## src/rtl/ctrl_seq_if.sv

```systemverilog
// Request/response and ctrl_bus signals for the control-sequence generator.
// The master side is the sequencer; the slave side is whoever requests runs and consumes the bus.
interface ctrl_seq_if #(
    parameter int LENWD = 16
);
    logic             req;
    logic [LENWD-1:0] len;
    logic             stall;
    logic             ack;
    logic             busy;
    logic             out_start;
    logic             out_valid;
    logic             out_stop;
    logic [LENWD-1:0] count;

    modport master (
        input  req, len, stall,
        output ack, busy, out_start, out_valid, out_stop, count
    );

    modport slave (
        output req, len, stall,
        input  ack, busy, out_start, out_valid, out_stop, count
    );
endinterface

```

## src/rtl/ctrl_seq.sv

```systemverilog
// Control-sequence generator: start pulse, LEN stall-aware valid beats, stop pulse,
// with a fixed-depth delay line aligning the strobes to the downstream datapath.
module ctrl_seq #(
    parameter int LENWD   = 16,
    parameter int LATENCY = 0
) (
    input  logic       clk,
    input  logic       rst,
    ctrl_seq_if.master bus
);
    localparam logic [1:0] IDLE  = 2'd0;
    localparam logic [1:0] START = 2'd1;
    localparam logic [1:0] RUN   = 2'd2;
    localparam logic [1:0] STOP  = 2'd3;

    localparam logic [LENWD-1:0] ONE = {{(LENWD-1){1'b0}}, 1'b1};

    logic [1:0]       state_q, state_d;
    logic [LENWD-1:0] len_q, len_d;
    logic [LENWD-1:0] count_q, count_d;
    logic             ack_q, ack_d;
    logic [2:0]       raw;
    logic [2:0]       outStrobes;
    logic             lineBusy;
    logic             busy;

    assign busy = (state_q != IDLE) | lineBusy;

    // Last beat is detected one early against len_q-1, so count never has to exceed len_q.
    always_comb begin
        state_d = state_q;
        len_d   = len_q;
        count_d = count_q;
        ack_d   = 1'b0;
        case (state_q)
            IDLE: begin
                if (bus.req && !busy) begin
                    len_d   = bus.len;
                    count_d = '0;
                    ack_d   = 1'b1;
                    state_d = START;
                end
            end
            START: begin
                if (!bus.stall) begin
                    state_d = (len_q != '0) ? RUN : STOP;
                end
            end
            RUN: begin
                if (!bus.stall) begin
                    count_d = count_q + ONE;
                    if (count_q == len_q - ONE) begin
                        state_d = STOP;
                    end
                end
            end
            STOP: begin
                if (!bus.stall) begin
                    state_d = IDLE;
                end
            end
            default: state_d = IDLE;
        endcase
    end

    always_ff @(posedge clk) begin
        if (rst) begin
            state_q <= IDLE;
            len_q   <= '0;
            count_q <= '0;
            ack_q   <= 1'b0;
        end else begin
            state_q <= state_d;
            len_q   <= len_d;
            count_q <= count_d;
            ack_q   <= ack_d;
        end
    end

    // {start, valid, stop}; mutually exclusive because each decodes a distinct state.
    assign raw = {(state_q == START) && !bus.stall,
                  (state_q == RUN)   && !bus.stall,
                  (state_q == STOP)  && !bus.stall};

    generate
        if (LATENCY == 0) begin : g_noDelay
            assign outStrobes = raw;
            assign lineBusy   = 1'b0;
        end else begin : g_delay
            logic [2:0] line_q [LATENCY];

            // The line free-runs regardless of stall; only reset clears it.
            always_ff @(posedge clk) begin
                if (rst) begin
                    for (int i = 0; i < LATENCY; i++) begin
                        line_q[i] <= 3'b000;
                    end
                end else begin
                    line_q[0] <= raw;
                    for (int i = 1; i < LATENCY; i++) begin
                        line_q[i] <= line_q[i-1];
                    end
                end
            end

            always_comb begin
                lineBusy = 1'b0;
                for (int i = 0; i < LATENCY; i++) begin
                    lineBusy = lineBusy | (|line_q[i]);
                end
            end

            assign outStrobes = line_q[LATENCY-1];
        end
    endgenerate

    assign bus.ack       = ack_q;
    assign bus.busy      = busy;
    assign bus.out_start = outStrobes[2];
    assign bus.out_valid = outStrobes[1];
    assign bus.out_stop  = outStrobes[0];
    assign bus.count     = count_q;
endmodule

```

## src/flat_wrapper.sv

```systemverilog
// flat-port wrapper written by rule: the top's interface ports become plain ports
module ctrl_seq_flat 
#(
    parameter int LENWD   = 16,
    parameter int LATENCY = 0
)
  (clk, rst, bus_req, bus_len, bus_stall, bus_ack, bus_busy, bus_out_start, bus_out_valid, bus_out_stop, bus_count);
  ctrl_seq_if #(.LENWD(LENWD)) bus_i ();
  input  logic clk;
  input  logic rst;
  input wire logic [$bits(bus_i.req)-1:0] bus_req;
  input wire logic [$bits(bus_i.len)-1:0] bus_len;
  input wire logic [$bits(bus_i.stall)-1:0] bus_stall;
  output wire logic [$bits(bus_i.ack)-1:0] bus_ack;
  output wire logic [$bits(bus_i.busy)-1:0] bus_busy;
  output wire logic [$bits(bus_i.out_start)-1:0] bus_out_start;
  output wire logic [$bits(bus_i.out_valid)-1:0] bus_out_valid;
  output wire logic [$bits(bus_i.out_stop)-1:0] bus_out_stop;
  output wire logic [$bits(bus_i.count)-1:0] bus_count;
  assign bus_i.req = bus_req;
  assign bus_i.len = bus_len;
  assign bus_i.stall = bus_stall;
  assign bus_ack = bus_i.ack;
  assign bus_busy = bus_i.busy;
  assign bus_out_start = bus_i.out_start;
  assign bus_out_valid = bus_i.out_valid;
  assign bus_out_stop = bus_i.out_stop;
  assign bus_count = bus_i.count;
  ctrl_seq #(.LENWD(LENWD), .LATENCY(LATENCY)) u_core (.clk(clk), .rst(rst), .bus(bus_i));
endmodule
```

## config.mk

```make
export PLATFORM = ihp-sg13g2
export DESIGN_NAME = ctrl_seq_flat
export DESIGN_NICKNAME = d
export VERILOG_FILES = /design/src/rtl/ctrl_seq_if.sv /design/src/rtl/ctrl_seq.sv /design/src/flat_wrapper.sv
export SDC_FILE = /design/constraint.sdc
export NUM_CORES = 1
export LEC_CHECK = 0
export BUFFER_PORTS_ARGS = -buffer_cell sg13g2_buf_2
export CORE_MARGIN = 35
export CORE_UTILIZATION = 58
export CTS_BUF_LIST = sg13g2_buf_4
export DETAILED_ROUTE_END_ITERATION = 12
export PLACE_DENSITY_LB_ADDON = 0.15
export SKIP_CTS_REPAIR_TIMING = 1
export SLEW_MARGIN = 0
export SYNTH_ARGS = -nofsm -noshare
export SYNTH_HDL_FRONTEND = slang
export SYNTH_SLANG_ARGS = --single-unit
```

## constraint.sdc

```tcl
create_clock -name clk -period 1.7 [get_ports clk]
set_input_delay 0.17 -clock clk [delete_from_list [all_inputs] [get_ports clk]]
set_output_delay 0.17 -clock clk [all_outputs]
set_load 0.02 [all_outputs]
```

==> Word-level counts from Yosys, hierarchy flattened <==
Cells that the tools add are included.
{ "word_totals": {"regBits": 35, "input_bits": 20, "out_inout_bits": 21, "wordCells": 41} }
{ "op_classes": {"addsub": 2, "eq_ne": 9, "muxes": 11, "n_bitwise": 1, "n_reduce_logical": 14} }
{ "ops": {"columns": ["op", "n"], "rows": [
  ["$mux W16", 2],
  ["$pmux W16 S2", 1],
  ["$add A16 B1 Y16 const B", 1],
  ["$eq A16 B16 Y1", 1],
  ["$reduce_bool A16 Y1", 1],
  ["$sub A16 B1 Y16 const B", 1],
  ["$mux W2", 5],
  ["$pmux W2 S4", 1],
  ["$ne A2 B2 Y1 const B", 3],
  ["$reduce_and A5 Y1", 1],
  ["$eq A2 B2 Y1 const B", 2],
  ["$logic_and A1 B1 Y1", 4],
  ["$ne A2 B1 Y1 const B", 2],
  ["$reduce_bool A2 Y1", 2],
  ["$reduce_and A3 Y1", 1],
  ["$eq A2 B1 Y1 const B", 1],
  ["$logic_not A1 Y1", 2],
  ["$logic_not A2 Y1", 1],
  ["$mux W1", 2],
  ["$reduce_and A2 Y1", 1],
  ["$reduce_or A2 Y1", 1],
  ["$not A1 Y1", 1]
]} }

==> Longest topological paths before layout <==
Gate-level depths: netlist (run 1).
{ "depth": {"word_depth": 5, "ltp_mapped": 7, "mapped_depth_nobuf": 6} }

==> Worst setup path after synthesis (run 1) <==
Ideal clock, no wire load.
{ "synth_path": {"path_type": "flip-flop to flip-flop", "startpoint": "register u_core.count_q[1], in the netlist u_core.bus.count[1]", "endpoint": "register u_core.count_q[10], in the netlist u_core.bus.count[10]", "setup_ps": 121, "t_arrival_ps": 1191, "required_ps": 1579, "setup_slack_ps": 388, "stages_incl_launch_ff": 7, "path_buffers": 0, "cell_sequence": "dfrbpq_1 nand3_1 nor4_1 nand2_1 nor3_1 xnor2_1 nor2_1"} }
{ "synth_via": {"elab_chain_len": 3} }
{ "synth_lines": {"columns": ["element", "line_no", "text"], "rows": [
  ["start: declaration", "ctrl_seq.sv:20", "logic [LENWD-1:0] count_q, count_d;"],
  ["start signal: assignment", "ctrl_seq.sv:75", "count_q <= count_d;"],
  ["$add A16 B1 Y16", "ctrl_seq.sv:51", "count_d = count_q + ONE;"],
  ["$mux W16", "ctrl_seq.sv:50", "if (!bus.stall) begin"],
  ["$pmux W16 S2", "ctrl_seq.sv:35", "case (state_q)"]
]} }
Every way passes these cells. The select of a mux whose other input is x is not followed.
A chain may end at the register's enable or synchronous reset.

==> Worst setup path in the final report (run 1) <==
{ "layout_path": {"startpoint": "register u_core.len_q[0]", "endpoint": "register u_core.state_q[0]"} }
{ "layout_via": {"elab_chain_len": 4} }
{ "layout_lines": {"columns": ["element", "line_no", "text"], "rows": [
  ["start: declaration", "ctrl_seq.sv:19", "logic [LENWD-1:0] len_q, len_d;"],
  ["start signal: assignment", "ctrl_seq.sv:74", "len_q <= len_d;"],
  ["$sub A16 B1 Y16 / $reduce_bool A16 Y1 (equally long branches)", "ctrl_seq.sv:52, ctrl_seq.sv:46", null],
  ["$eq A16 B16 Y1 / $mux W1 (equally long branches)", "ctrl_seq.sv:52, ctrl_seq.sv:46", null],
  ["$ne A2 B1 Y1 (no source line) / $mux W2 (equally long branches)", null, null],
  ["$reduce_and A5 Y1 (no source line) / $pmux W2 S4 (equally long branches)", null, null],
  ["end signal: assignment", "ctrl_seq.sv:73", "state_q <= state_d;"],
  ["end: declaration", "ctrl_seq.sv:18", "logic [1:0] state_q, state_d;"]
]} }
Parallel ways exist; a longest one is shown, timed or not. The select of a mux whose other input is x is not followed.

==> summary.md, run 1 <==
| Metric | Value |
|---|---|
| Max-fanout violation count | 0 |
| Fin Setup TNS | 0 ns |
| Routed WL | 7.918 mm |
| Result of the run | finished, final reports clean |
| Gr ovfl total | 0 |
| Crit path time final | 1.433 ns |
| Final #Nets | 361 |
| Die width | 151.3 um |
| Top FF cell, synth | dfrbpq_1 |
| Clock skew | 0.004350 ns |
| Mapped Area | ~3800 um^2 |
| Hold path start | bus_len[2] |
| Wire per inst | approximately 23 um |
| Remaining antenna violation count after routing | 0 |
| Cell taking the most area after synthesis | dfrbpq_1 |
| Sequential fraction of the synthesis area | 0.4472 |
| Initial antenna violation count | 0 |
| Filler instances | between 200 and 300 |
| P per Cell Area | between 400 and 500 nW/um^2 |
| Endpoints failing setup | 0 |
| Clock root buffer | buf_4 |
| DP Worst Slack | 0.2881 ns |
| FF/Latch Area | 1715 um^2 |
| Worst skew pair latency | 0.23 ns |
| Port bufs | 40 |
| Nature of the critical path endpoint | register |
| Peak supply drop | 4.522 mV |
| Warnings, synthesis | 1 |
| Synth top area share | 0.4472 |
| Worst Setup Start Kind | register |
| Hold Slack | 0.1103 ns |
| Design Power | 1868 uW |
| Largest net degree at the start of global routing | 9 |
| Detailed Route Iter0 Violations | 100 |
| R2R Path Start | u_core.len_q[0] |
| # diodes | 0 |
| Max-cap violations | 0 |
| Clk buf depth | 2 |
| Vias in the first global route | 1908 |
| Top post-synthesis cells by area | dfrbpq_1 45%, nand2_1 8.1%, xnor2_1 5.7%, nor2_1 5.3%, a21oi_1 4.3% |
| RSZ-0062 raised after global routing | no |
| Final WS setup | 0.2668 ns |
| Commonest non-fill, non-tap cell in the layout | nand2_1 |
| Tot GR Track Use | 0.04809 |
| Row cnt | 20 |
| Tightest Pin Transition | 0.3635 ns |
| Placer Congestion | 0.5058 |
| Most frequent cells in the layout | 43 x nand2_1, 40 x buf_2, 35 x dfrbpq_1, 35 x tiehi, 28 x nor2_1 |
| CP arrival | about 1.5 ns |
| Lkg Pwr | 0.1140 uW |
| CP max FO | 7 |
| Remaining DRCs | 0 |
| Mapped Cells | 254 |
| Num CTS Buffers | 9 |
| CP required | roughly 1.8 ns |
| First-pass DRT Iterations | 4 |
| DIE AREA | approximately 23000 um^2 |
| Initial Utilization | 0.6251 |
| Core ar. | 6133 um^2 |
| Final Cycle Share | 0.8431 |
| Synthesis-to-layout area growth | 20.11% |
| Vias | 1874 |
| CTS Sinks | 35 |
| CP startpoint | u_core.len_q[0] |
| Syn_area_per_cell | 15.09 um^2 |
| H-tree Lvls | 3 |
| Max-Slew Margin vs Limit | 0.8550 |
| Netlist cell types | 31 |
| Max-slew violations | 0 |
| Synthesized flop and latch total | 35 |
| Hold Vio Cnt, Final | 0 |
| Fmax | 0.6977 GHz |
| Tap Count | 0 |
| Multi-input logic area | between 1500 and 2000 um^2 |
| Critical path type | register to register |
| CTS tree | done |
| First-pass GRT wire length | between 10 and 15 mm |
| I/O pin count | 41 |
| Die Y-Extent | 151.3 um |
| Vias per cell | around 5.4 |
| Dpl hpwl | 6.430 mm |
| Layout cell share with drive strength beyond 1 | 0.1541 |
| Clock transition at the registers of the reported paths | around 0.04 ns |
| Min-Delay Path Class | input pin to register |
## cell usage after synthesis (2+ instances only)
master	number
a22oi_1	2
nor2b_1	6
dfrbpq_1	35
o21ai_1	4
nor3_1	17
or2_1	2
and3_1	2
xnor2_1	15
buf_2	2
xor2_1	11
nand2b_1	5
nor4_1	6
or4_1	4
nand4_1	5
nor2_1	28
nand3_1	9
buf_1	7
and2_1	7
a221oi_1	6
a21oi_1	18
inv_1	10
or3_1	2
nand2_1	43
## path summary, 6_finish.rpt
check	endpoint	slack [ns]	depth (start not counted)
setup / recovery	u_core.state_q[0]	0.27	6
hold / removal	u_core.len_q[2]	0.11	3
setup reg to reg	u_core.state_q[0]	0.27	6
hold reg to reg	u_core.len_q[15]	0.33	2
## worst max-delay path: stages (launching register included)
cell and delay [ns]:
dfrbpq_1 0.21, or4_1 0.32, nor4_2 0.25, xnor2_1 0.14, a221oi_1 0.10, or4_1 0.21
o21ai_1 0.09
## power by group
| part | internal, uW | switching [uW] |
|---|---|---|
| registers | 1170 | 30.5 |
| clock network | 202 | 198 |
| logic | 114 | 157 |
## metrics by stage
stage | std cells | area [um^2] | utilization
floorplan | 288 | 4081 | -
global placement | 330 | 4447 | 0.7251
detailed placement | 330 | 4447 | 0.7251
CTS | 344 | 4605 | 0.7509
global route | 344 | 4605 | 0.7509
finish | 344 | 4605 | 0.7509
## sequential cells by signal, summed over array words and instances, names as in the netlist
register and count:
u_core.bus.count 16, u_core.state_q 2, u_core.len_q 16, u_core.bus.ack 1
## metal layers
layer	routed length, um	track usage
Metal2	4439	0.1252
Metal3	3296	0.07265
Metal4	182	0
Metal5	0	0
## cell type report
type | count | area share
clock buffers | 9 | 0.02837
clock inverters | 5 | 0.005910
repair buffers | 52 | 0.09771
tie cells | 35 | 0.05516
multi-input cells | 198 | 0.4287
flip-flops and latches | 35 | 0.3723
inverters | 10 | 0.01182
## cells by family after synthesis
kind of cell	count (synthesis)	synth area share
flops	35	0.4472
mux	2	0.01467
buf+inv	20	0.03597
compound gates	30	0.08044
xor+xnor	26	0.09844
simple gates	140	0.3214
other cells	1	0.001893
(Power assumes the default switching activity.)
==> run 2, diff against run 1 <==
ABC_AREA = 1   (was default)
CORE_UTILIZATION = 57   (was 58)
clock period = 1.4 ns   (was 1.7 ns; I/O delays follow)
==> run 2 against run 1 <==
- the flow now finishes with violations (setup timing)
- via count increased by 2.7%
- sequential share of layout area decreased by 0.38 points
- largest power group unchanged
- global-route usage decreased by 0.10 points
- flip-flop and latch count unchanged
- utilization increased by 2.4 points
- fmax decreased by 6.4%
==> summary.md, run 2 <==
| Metric | Value |
|---|---|
| Result of the run | finished, violations left |
| Failing checks | setup timing |
| Fmax | 0.6528 GHz |
| CP max FO | 4 |
| # diodes | 0 |
| Syn_area_per_cell | 13.73 um^2 |
| Worst r2r dst | u_core.state_q[0] |
| Worst skew pair latency | 0.23 ns |
| Mapped Area | 3625 um^2 |
| Final WS setup | -0.1318 ns |
| WHS Path Cells | 3 |
| Warnings, synthesis | 1 |
| Sw frac | 0.2292 |
| Sequential group share of total power | 0.601 |
| Die width | 149.8 um |
| Final #Nets | between 400 and 500 |
| Initial antenna violation count | 0 |
| Fin Setup TNS | -0.1318 ns |
| R2r setup slk | -0.13 ns |
| I/O pin count | 41 |
| Synth top area share | 0.4730 |
| Hold Vio Cnt, Final | 0 |
| Lkg Pwr | between 0.1 and 0.15 uW |
| Combinational Power Share | 0.198 |
| Nature of the critical path endpoint | register |
| CTS tree | done |
| Row cnt | 20 |
| Metal4 Routed Length | 240 um |
| Final Cycle Share | 1.094 |
| Clock skew | 0.006281 ns |
| Peak supply drop | about 7.4 mV |
| Clk buf depth | 2 |
| Layout cell share with drive strength beyond 1 | 0.1719 |
| First-pass GRT wire length | 11.77 mm |
| Crit path time final | 1.532 ns |
| Synthesized flop and latch total | 35 |
| Worst Reg-to-Reg Cells | 11 |
| Final cell count without fillers | 384 |
| Critical path type | register to register |
| Metal3 routed WL | approximately 3.1 mm |
| Wire per inst | 20.02 um |
| Placed cells | 367 |
| Min-Delay Path Class | input pin to register |
| Top post-synthesis cells by area | dfrbpq_1 47%, nand2_1 11%, nor2_1 6.4%, o21ai_1 5.5%, inv_1 5.4% |
| Clock transition at the registers of the reported paths | 0.04 ns |
| Num CTS Buffers | 9 |
| Vias per cell | 5.010 |
| Mapped Cells | 264 |
| Clock root buffer | buf_4 |
| Max-fanout violation count | 0 |
| CP required | 1.50 ns |
| Die Y-Extent | 149.8 um |
| Area of placed instances | approximately 4500 um^2 |
| DIE AREA | around 22000 um^2 |
| Remaining DRCs | 0 |
| Worst Setup Start Kind | register |
| Clk network pwr share | 0.201 |
| Sequential fraction of the synthesis area | 0.4730 |
| Commonest non-fill, non-tap cell in the layout | nand2_1 |
| Tightest Pin Transition | 0.2586 ns |
| DP Worst Slack | -0.1177 ns |
| Top FF cell, synth | dfrbpq_1 |
| P per Cell Area | 520.2 nW/um^2 |
| H-tree Lvls | 3 |
| Vias in the first global route | ~1900 |
| Top cells by count, synth | 57 x nand2_1, 36 x inv_1, 35 x dfrbpq_1 |
| Initial Utilization | 0.6018 |
| Max-cap violations | 0 |
| Detailed Route Iter0 Violations | between 100 and 150 |
| Port bufs | 40 |
| Switch Pwr | approximately 560 uW |
| Placer Congestion | 0.4925 |
| RSZ-0062 raised after global routing | yes |
| R2R Path Start | u_core.len_q[0] |
| Hold path start | bus_len[13] |
| Tot GR Track Use | 0.04705 |
| Vias | about 1900 |
| Netlist cell types | 23 |
| Cell area after layout | 4667 um^2 |
| Largest net degree at the start of global routing | 9 |
| Gr ovfl total | 0 |
| Max-slew violations | 0 |
| Dpl hpwl | between 6 and 7 mm |
| CTS Sinks | 35 |
| Filler instances | 306 |
| Hold endpoint | u_core.len_q[13] |
| Remaining antenna violation count after routing | 0 |
| Most frequent cell after synthesis | nand2_1 |
| Endpoints failing setup | 1 |
| Core ar. | 6024 um^2 |
| First-pass DRT Iterations | 4 |
| Synthesis-to-layout area growth | 28.73% |
| Routed WL | between 7 and 8 mm |
| Int Pwr | 1871 uW |
| Metal2 Wirelength | between 4 and 5 mm |
| Max-Slew Margin vs Limit | 0.8969 |
| Tap Count | 0 |
| Most frequent cells in the layout | 57 x nand2_1, 41 x buf_2, 39 x inv_1, 35 x tiehi, 33 x buf_1 |
| Hold Slack | roughly 0.074 ns |
| Cell taking the most area after synthesis | dfrbpq_1 |
| CP arrival | about 1.6 ns |
==> run 2: changes by cell type after synthesis, moves of 4 or more <==
cell / previous run / this run
o21ai_1: 4 / 22
nor4_1: 6 / 0
a221oi_1: 6 / 2
or4_1: 4 / 0
buf_1: 7 / 3
nand3_1: 9 / 15
and2_1: 7 / 1
inv_1: 10 / 36
nand2b_1: 5 / 1
xor2_1: 11 / 2
nand2_1: 43 / 57
a21oi_1: 18 / 13
nor2_1: 28 / 32
==> run 2: layout make-up <==
class	count	area [um^2]	share of cell area
clock buffer	9	130.6	0.02799
inverter	37	206.8	0.04432
clock inverter	5	27.22	0.005832
tie	35	254.0	0.05443
timing repair buffer	75	635.0	0.1361
sequential	35	1720	0.3686
multi-input combinational	188	1693	0.3628
==> run 2: critical path, stage by stage (launching register included) <==
cell and delay [ns]:
dfrbpq_2 0.19, nor2_2 0.10, nand3_1 0.13, nor3_2 0.11, nand3_1 0.19, nor3_2 0.13
nand3_1 0.16, nand2_1 0.08, nand3_1 0.08, a21oi_1 0.09, nand3_1 0.08, a21oi_1 0.07
==> run 2: how the worst max path moves through the flow <==
stage               startpoint           endpoint  slack (ns)  depth (start not counted)
2_1_floorplan  u_core.len_q[1]  u_core.state_q[0]       0.008                         10
3_3_place_gp   u_core.len_q[0]  u_core.state_q[0]       -0.02                         11
3_5_place_dp   u_core.len_q[0]  u_core.state_q[0]       -0.12                         10
4_1_cts        u_core.len_q[0]  u_core.state_q[0]       -0.13                         10
5_1_grt        u_core.len_q[0]  u_core.state_q[0]       -0.28                         13
6_report       u_core.len_q[0]  u_core.state_q[0]       -0.13                         11
==> run 2: per-layer routing <==
layer   vias up  part of all wire  GRT usage
Metal1     1082                 -          -
Metal2      792              0.56     0.1235
Metal3       50              0.41    0.07045
Metal4        0             0.031          0
Metal5        -                 0          0
==> run 2: power by group through the flow <==
stage,combinational [uW],sequential [uW],clock (uW)
2_1_floorplan,319,1470,0
3_5_place_dp,475,1470,0
3_3_place_gp,457,1470,0
5_1_grt,536,1460,533
6_report,480,1460,489
4_1_cts,476,1460,498
==> run 2: metrics by stage <==
step	total power [uW]	utilization
2_1_floorplan	1790	-
3_3_place_gp	1929	0.7410
3_5_place_dp	1947	0.7410
4_1_cts	2431	0.7672
5_1_grt	2531	0.7747
6_report	2427	0.7747
==> run 2: kinds of logic (layout without fill, tap and decap cells) <==
logic type / Yosys count / after routing / share of synthesized area
other: 1 / 35 / 0.002002
AO/OA/AOI/OAI: 37 / 37 / 0.09560
XOR/XNOR: 14 / 14 / 0.05606
buffers and inverters: 40 / 126 / 0.06206
flip-flops: 35 / 35 / 0.4730
AND/OR/NAND/NOR: 137 / 137 / 0.3113
